<file path="src/rtl/multicycle_ctrl.sv">
// Five-state control FSM and instruction decoder for the multicycle RV32I core.
// Define MULTICYCLE_MEM_WAIT_EN to add dReady and let MEM stall for LW/SW.
module multicycle_ctrl (
  input  logic        clk,
  input  logic        rst,
  input  logic [31:0] instr,
  input  logic        Zero,
`ifdef MULTICYCLE_MEM_WAIT_EN
  input  logic        dReady,
`endif
  output logic [2:0]  fsm_state,
  output logic        ALUSrc,
  output logic [3:0]  ALUCtrl,
  output logic        MemRead,
  output logic        MemWrite,
  output logic        MemToReg,
  output logic        RegWrite,
  output logic        loadPC,
  output logic        PCSrc,
  output logic        illegal_instr
);

  typedef enum logic [2:0] {
    S_IF  = 3'b000,
    S_ID  = 3'b001,
    S_EX  = 3'b010,
    S_MEM = 3'b011,
    S_WB  = 3'b100
  } state_e;

  localparam logic [3:0] ALU_AND = 4'b0000;
  localparam logic [3:0] ALU_OR  = 4'b0001;
  localparam logic [3:0] ALU_ADD = 4'b0010;
  localparam logic [3:0] ALU_XOR = 4'b0101;
  localparam logic [3:0] ALU_SUB = 4'b0110;
  localparam logic [3:0] ALU_SLT = 4'b0111;
  localparam logic [3:0] ALU_SRL = 4'b1000;
  localparam logic [3:0] ALU_SLL = 4'b1001;
  localparam logic [3:0] ALU_SRA = 4'b1010;

  localparam logic [6:0] OP_R  = 7'b0110011;
  localparam logic [6:0] OP_I  = 7'b0010011;
  localparam logic [6:0] OP_LW = 7'b0000011;
  localparam logic [6:0] OP_SW = 7'b0100011;
  localparam logic [6:0] OP_BR = 7'b1100011;

  state_e state_q, state_d;
  logic   br_q, br_d;

  logic [6:0] opc;
  logic [2:0] f3;
  logic       alt;
  logic       unused_instr;

  assign opc = instr[6:0];
  assign f3  = instr[14:12];
  assign alt = instr[30];
  assign unused_instr = ^{instr[31], instr[29:15], instr[11:7]};

  logic       dec_src, dec_m2r, dec_wb, dec_ill;
  logic       is_lw, is_sw, is_beq;
  logic [3:0] dec_alu;
  logic       arith, arith_ill, rtype;
  logic [3:0] arith_alu;

  // Shared R/I arithmetic decode; funct7[5] only matters for R-type and SRAI.
  always_comb begin
    rtype     = (opc == OP_R);
    arith_ill = 1'b0;
    arith_alu = ALU_ADD;
    unique case (f3)
      3'b000: arith_alu = (rtype && alt) ? ALU_SUB : ALU_ADD;
      3'b001: arith_alu = ALU_SLL;
      3'b010: arith_alu = ALU_SLT;
      3'b011: arith_ill = 1'b1;
      3'b100: arith_alu = ALU_XOR;
      3'b101: arith_alu = alt ? ALU_SRA : ALU_SRL;
      3'b110: arith_alu = ALU_OR;
      3'b111: arith_alu = ALU_AND;
      default: arith_ill = 1'b1;
    endcase
    if (rtype && alt && f3 != 3'b000 && f3 != 3'b101)
      arith_ill = 1'b1;
  end

  always_comb begin
    dec_src = 1'b0;
    dec_m2r = 1'b0;
    dec_wb  = 1'b0;
    dec_ill = 1'b0;
    dec_alu = ALU_ADD;
    is_lw   = 1'b0;
    is_sw   = 1'b0;
    is_beq  = 1'b0;
    arith   = (opc == OP_R) || (opc == OP_I);
    unique case (1'b1)
      arith: begin
        if (arith_ill) begin
          dec_ill = 1'b1;
        end else begin
          dec_src = (opc == OP_I);
          dec_alu = arith_alu;
          dec_wb  = 1'b1;
        end
      end
      opc == OP_LW: begin
        dec_src = 1'b1;
        dec_m2r = 1'b1;
        dec_wb  = 1'b1;
        is_lw   = 1'b1;
      end
      opc == OP_SW: begin
        dec_src = 1'b1;
        is_sw   = 1'b1;
      end
      opc == OP_BR && f3 == 3'b000: begin
        dec_alu = ALU_SUB;
        is_beq  = 1'b1;
      end
      default: dec_ill = 1'b1;
    endcase
  end

  always_comb begin
    state_d       = S_IF;
    br_d          = br_q;
    ALUSrc        = 1'b0;
    ALUCtrl       = ALU_ADD;
    MemRead       = 1'b0;
    MemWrite      = 1'b0;
    MemToReg      = 1'b0;
    RegWrite      = 1'b0;
    loadPC        = 1'b0;
    PCSrc         = 1'b0;
    illegal_instr = 1'b0;
    if (state_q inside {S_ID, S_EX, S_MEM, S_WB}) begin
      ALUSrc   = dec_src;
      ALUCtrl  = dec_alu;
      MemToReg = dec_m2r;
    end
    case (state_q)
      S_IF: state_d = S_ID;
      S_ID: state_d = S_EX;
      S_EX: begin
        state_d = S_MEM;
        br_d    = is_beq & Zero;
      end
      S_MEM: begin
        MemRead  = is_lw;
        MemWrite = is_sw;
        state_d  = S_WB;
`ifdef MULTICYCLE_MEM_WAIT_EN
        if ((is_lw || is_sw) && !dReady)
          state_d = S_MEM;
`endif
      end
      S_WB: begin
        RegWrite      = dec_wb;
        loadPC        = 1'b1;
        PCSrc         = br_q;
        illegal_instr = dec_ill;
        br_d          = 1'b0;
      end
      default: br_d = 1'b0;
    endcase
    // Reset kills every strobe at once so an aborted instruction has no effect.
    if (rst) begin
      ALUSrc        = 1'b0;
      ALUCtrl       = 4'b0000;
      MemRead       = 1'b0;
      MemWrite      = 1'b0;
      MemToReg      = 1'b0;
      RegWrite      = 1'b0;
      loadPC        = 1'b0;
      PCSrc         = 1'b0;
      illegal_instr = 1'b0;
    end
  end

  always_ff @(posedge clk) begin
    if (rst) begin
      state_q <= S_IF;
      br_q    <= 1'b0;
    end else begin
      state_q <= state_d;
      br_q    <= br_d;
    end
  end

  assign fsm_state = state_q;

endmodule

</file>
<file path="config.mk">
export PLATFORM = asap7
export DESIGN_NAME = multicycle_ctrl
export DESIGN_NICKNAME = d
export VERILOG_FILES = /design/src/rtl/multicycle_ctrl.sv
export SDC_FILE = /design/constraint.sdc
export NUM_CORES = 1
export LEC_CHECK = 0
export ABC_AREA = 1
export CAP_MARGIN = 20
export CORE_AREA = 1.2 1.2 6.9 7.1
export CORNER = TC
export CTS_BUF_LIST = BUFx8_ASAP7_75t_R
export CTS_CLUSTER_SIZE = 20
export DETAILED_ROUTE_END_ITERATION = 7
export DIE_AREA = 0 0 8.1 8.3
export DONT_BUFFER_PORTS = 1
export PLACE_DENSITY = 0.44
export SLEW_MARGIN = 20
export SYNTH_ARGS = -nofsm -noshare
export SYNTH_HDL_FRONTEND = slang
export SYNTH_SLANG_ARGS = --single-unit
</file>
<file path="constraint.sdc">
# times in ps, capacitances in fF
create_clock -name clk -period 160 [get_ports clk]
set_input_delay 8 -clock clk [delete_from_list [all_inputs] [get_ports clk]]
set_output_delay 8 -clock clk [all_outputs]
set_load 0.5 [all_outputs]
</file>
==> metrics, run 1 <==
Vias/cell approximately 4.7; post-synthesis cell type count 23; number of clock sinks 4; hold path cells 4; First DRT Iteration DRCs 4; area share of the largest cell type after synthesis 0.1498; Util after Layout 0.3571; Final nets 128; via count 625; Residual DRC 0; global placer's final weighted congestion 0.4465; CTS tree done; most frequent cells in the layout 10 x INVx1, 10 x BUFx3, 6 x NAND2x1, 6 x NOR2x2, 6 x AOI21x1; crit path kind register to output port; Synth Instances approximately 70; Hold Startpoint instr[6]; WL/cell about 1.4 microns; Layout area overhead 46.06%; TritonCTS buffer count 3; Rows 21; Ports 50; worst reg2reg setup slack -11 ps; post-synthesis register bit count 4; synthesized cell area 7.786 sq um; Worst Clk Skew 0.6649 ps; GRT Resource Usage Total 0.03511; grt ovf 0; Post-DRT Antenna Nets 0; core footprint about 32 sq um; CP required ~150 ps; hold path endpoint br_q$_SDFFE_PP0N_; number of global-route vias before repair between 600 and 700; Arrival @ worst endpoint approximately 200 ps; largest net degree at the start of global routing 7; fin. max-slew vios 0; Die Width between 8 and 9 microns; max_cap viols 0; Worst VDD drop between 0.01 and 0.015 V; height of the die a little over 8 microns; ratio of cells with drive above 1 in the final layout 0.5495; Worst slew margin 0.8862; Critical R2R Capture br_q$_SDFFE_PP0N_; Startpoint Class register; sequential-to-total area share from yosys stat 0.1498; Worst-path clk slew around 8.9 ps; Mapped Nets roughly 110; RR Startpoint fsm_state[0]$_SDFF_PP0_; status complete, but fails checks; Max Fclk 4684 MHz; Synth area leaders DFFHQNx1 15%, NAND3x1 10%, AOI21x1 9.0%; worst setup margin -53.47 ps; DR pass1 iterations 2; CP max FO 3; port bufs 0; Pwr per Cell Area ~13,000 mW/mm^2; final setup fails 14; post-route clock period utilization 1.334; HPWL Detailed approximately 170 microns; CTS max path bufs 2; Routed WL 180 microns; r2r worst-path depth 7; Synth Area per Inst approximately 0.11 sq um; Hold Fails Final Rpt 0; WHS 9.587 ps; latest clock arrival within the worst-skew pair between 40 and 50 ps; first-pass GRT wire length slightly below 300 microns; Ant. Diodes 0; die area roughly 67 sq um; failing checks negative setup slack; unrepaired setup endpoints after global routing yes; area leader, netlist DFFHQNx1; Worst-Margin Slew approximately 36 ps; Hold Crit Class input port to register; CTS H-tree depth 1; Warnings, synthesis 1; minimum clock period around 210 ps; starting density of the core 0.2445; kind of end point of the critical path output port; LEAKAGE just over 10 nW; clk root buf BUFx8
==> repair_timing <==
action	CTS	global route
resized for setup	4	4
setup buffers	3	0
pin swaps	2	4
hold endpoints to repair	4	0
hold buffers	5	0
setup endpoints to repair	12	15
gates cloned	0	0
==> cells by family (layout without fill, tap and decap cells) <==
family,Yosys count,in the layout,share of synthesized area
simple gates,40,40,0.5805
compound gates,9,9,0.1292
xor+xnor,2,2,0.04120
buf+inv,16,36,0.09925
flops,4,4,0.1498
==> flip-flops by register name (all words and copies together), names as in the netlist <==
register and cells:
br_q 1, fsm_state 3
==> per-stage QoR <==
stage	std cells	setup WS [ps]	power, mW	cell area, sq um	TNS [ps]
floorplan	71	-9.151	0.06229	7.873	-32.28
global placement	123	-9.913	0.07029	9.973	-53.12
finish	133	-53.47	0.1533	11.37	-542.5
detailed placement	123	-10.74	0.07044	9.973	-56.15
CTS	134	-54.41	0.1530	11.27	-582.7
global route	133	-60.76	0.1593	11.37	-642.5
==> worst max-delay path by stage <==
stage | slack (ps) | cells past startpoint | to | startpoint
floorplan | -9 | 4 | ALUCtrl[3] | fsm_state[0]$_SDFF_PP0_
global placement | -10 | 4 | ALUCtrl[1] | fsm_state[1]$_SDFF_PP0_
detailed placement | -11 | 4 | ALUCtrl[1] | fsm_state[1]$_SDFF_PP0_
CTS | -54 | 4 | ALUCtrl[1] | fsm_state[1]$_SDFF_PP0_
global route | -61 | 4 | ALUCtrl[1] | fsm_state[1]$_SDFF_PP0_
finish | -53 | 4 | ALUCtrl[1] | fsm_state[1]$_SDFF_PP0_
==> cells in the mapped netlist, drive strengths merged <==
master and count:
AND2 5, OA211 1, NOR2 11, AND3 5, AOI21 6, XOR2 2
DFFHQN 4, OR3 1, NAND2 10, AND4 2, AO21 1, INV 16
OA21 1, OR2 1, NAND3 5
==> layer usage <==
| metal | routed length, microns | track usage |
|---|---|---|
| M4 | 23 | 0.02764 |
| M7 | 0 | 0 |
| M2 | 58 | 0.05977 |
| M5 | 22 | 0.02334 |
| M6 | 0 | 0 |
| M3 | 76 | 0.06429 |
==> final cells by class <==
class,instances,area [sq um]
Fill cell,169,20.47
Multi-Input combinational cell,51,6.080
Timing Repair Buffer,17,1.531
Tap cell,42,1.225
Sequential cell,4,1.166
Inverter,16,0.8456
Clock buffer,3,0.5249
==> power breakdown <==
group / switching, mW / internal [mW]
combinational: 0.0208 / 0.0213
clock: 0.0136 / 0.0630
sequential: 0.00165 / 0.0329
==> critical path, stage by stage (launching register included) <==
cell and delay, ps:
DFFHQNx1 57, NAND2x1 26, XOR2x2 33, OA211x2 37, AOI21x1 13
No activity file was read; power rests on OpenSTA's default activity.
==> run 2: changes to the inputs <==
--- a/config.mk
+++ b/config.mk
@@ -7,6 +7,8 @@
 export LEC_CHECK = 0
 export ABC_AREA = 1
 export CAP_MARGIN = 20
+export CELL_PAD_IN_SITES_DETAIL_PLACEMENT = 1
+export CELL_PAD_IN_SITES_GLOBAL_PLACEMENT = 2
 export CORE_AREA = 1.2 1.2 6.9 7.1
 export CORNER = TC
 export CTS_BUF_LIST = BUFx8_ASAP7_75t_R
@@ -14,7 +16,7 @@
 export DETAILED_ROUTE_END_ITERATION = 7
 export DIE_AREA = 0 0 8.1 8.3
 export DONT_BUFFER_PORTS = 1
-export PLACE_DENSITY = 0.44
+export PLACE_DENSITY = 0.7
 export SLEW_MARGIN = 20
 export SYNTH_ARGS = -nofsm -noshare
 export SYNTH_HDL_FRONTEND = slang
==> metrics, run 2 (same netlist as run 1, synthesis figures left out) <==
status complete, but fails checks; failing checks negative setup slack; Design Area, Final about 11 sq um; clk root buf BUFx8; HPWL Detailed around 170 microns; DR pass1 iterations 2; Residual DRC 0; Layout area overhead 43.44%; kind of end point of the critical path output port; Die Width slightly above 8 microns; Hold Crit Class input port to register; first-pass GRT wire length 315 microns; Worst-Margin Slew between 30 and 40 ps; Rows 21; crit path kind register to output port; Max Fclk around 4600 MHz; fin. max-slew vios 0; Worst VDD drop approximately 0.0078 V; GRT Resource Usage Total 0.03891; Arrival @ worst endpoint 207 ps; WL/cell 1.447 microns; Slowest Stage Delay on Critical Path around 57 ps; Util after Layout 0.3507; Worst Clk Skew 0.4239 ps; final cell count without fillers between 100 and 150; worst setup margin -55.18 ps; final setup fails 14; Fillers 209; LEAKAGE a little under 10 nW; global placer's final weighted congestion between 0.4 and 0.5; Post-DRT Antenna Nets 0; Final nets 127; via count 623; ratio of cells with drive above 1 in the final layout 0.5333; die area about 67 sq um; WP buf/inv 0; worst path cell trace NAND2x1, XOR2x2, OA211x2, AOI21x1; TritonCTS buffer count 3; number of clock sinks 4; Cells after DPL about 120; core footprint between 30 and 40 sq um; port bufs 0; largest net degree at the start of global routing 7; starting density of the core 0.2445; Hold Fails Final Rpt 0; post-route clock period utilization 1.345; CTS tree done; WHS 9.315 ps; height of the die between 8 and 9 microns; CP required between 150 and 200 ps; most frequent cells in the layout 10 x INVx1, 10 x BUFx3, 6 x NAND2x1, 6 x NOR2x1, 6 x AOI21x1; Worst-path clk slew 9 ps; Worst path top cell family by delay flip-flops; Pwr per Cell Area around 14,000 mW/mm^2; Ports 50; setup tns final -562.9 ps; Routed WL ~190 microns; CP max FO 3; Tot Pwr 151.9 uW; minimum clock period roughly 220 ps; grt ovf 0; Vias/cell around 4.7; max_cap viols 0; Worst slew margin 0.8887; CTS max path bufs 2; Startpoint Class register; max reg flops 3; number of global-route vias before repair 676; First DRT Iteration DRCs 14; DP Area about 10 sq um; CP max stage cell DFFHQNx1; CTS H-tree depth 1; latest clock arrival within the worst-skew pair 41 ps; Ant. Diodes 0; unrepaired setup endpoints after global routing yes; dpl ws -11.54 ps
[run 2: cell count changes in the layout (fill, tap and decap cells not counted)]
cell / before / now
INVx4: 1 / 2
BUFx6f: 2 / 1
NOR2x2: 6 / 5
INVx3: 2 / 0
INVx2: 3 / 4
NOR2x1: 5 / 6
[run 2: timing repair]
action / CTS / global route
gates resized for setup: 2 / 4
hold buffers: 5 / 0
endpoints found under the setup margin: 14 / 17
pin swaps: 4 / 3
setup buffers: 1 / 3
cloned: 0 / 0
endpoints found under the hold margin: 3 / 0
[run 2: layout make-up]
class                      instances  area (sq um)  share of cell area
multi-input combinational         51         6.022              0.5392
timing repair buffer              16         1.385              0.1240
tap                               42         1.225              0.1097
sequential                         4         1.166              0.1044
inverter                          16        0.8456             0.07572
clock buffer                       3        0.5249             0.04700
[run 2: layer usage]
metal | wire [microns] | share of wire | track usage | up-vias
M2 | 65 | 0.34 | 0.06773 | 307
M1 | - | - | - | 260
M4 | 19 | 0.099 | 0.02464 | 18
M6 | 0 | 0 | 0 | 0
M3 | 85 | 0.45 | 0.07461 | 38
M7 | 0 | 0 | 0 | -
M5 | 20 | 0.10 | 0.02587 | 0
[run 2: path summary, 6_finish.rpt]
path                                 from                      end  slack, ps  depth (start not counted)
setup / recovery  fsm_state[1]$_SDFF_PP0_               ALUCtrl[1]        -55                          4
hold / removal                   instr[6]        br_q$_SDFFE_PP0N_          9                          4
setup reg to reg  fsm_state[2]$_SDFF_PP0_        br_q$_SDFFE_PP0N_        -14                          6
hold reg to reg   fsm_state[2]$_SDFF_PP0_  fsm_state[0]$_SDFF_PP0_         65                          1
[run 2: report_power, final]
part | internal (mW) | total [mW] | switching [mW]
clock network | 0.0630 | 0.0775 | 0.0145
registers | 0.0329 | 0.0346 | 0.00177
logic | 0.0196 | 0.0398 | 0.0201
total | 0.116 | 0.152 | 0.0364
[run 2: worst reg2reg max path: stages, from the launching register on]
cell      delay (ps)
DFFHQNx1          60
INVx2             17
NOR2x1            18
INVx2             13
BUFx3             19
AO21x1            23
AOI21x1           12
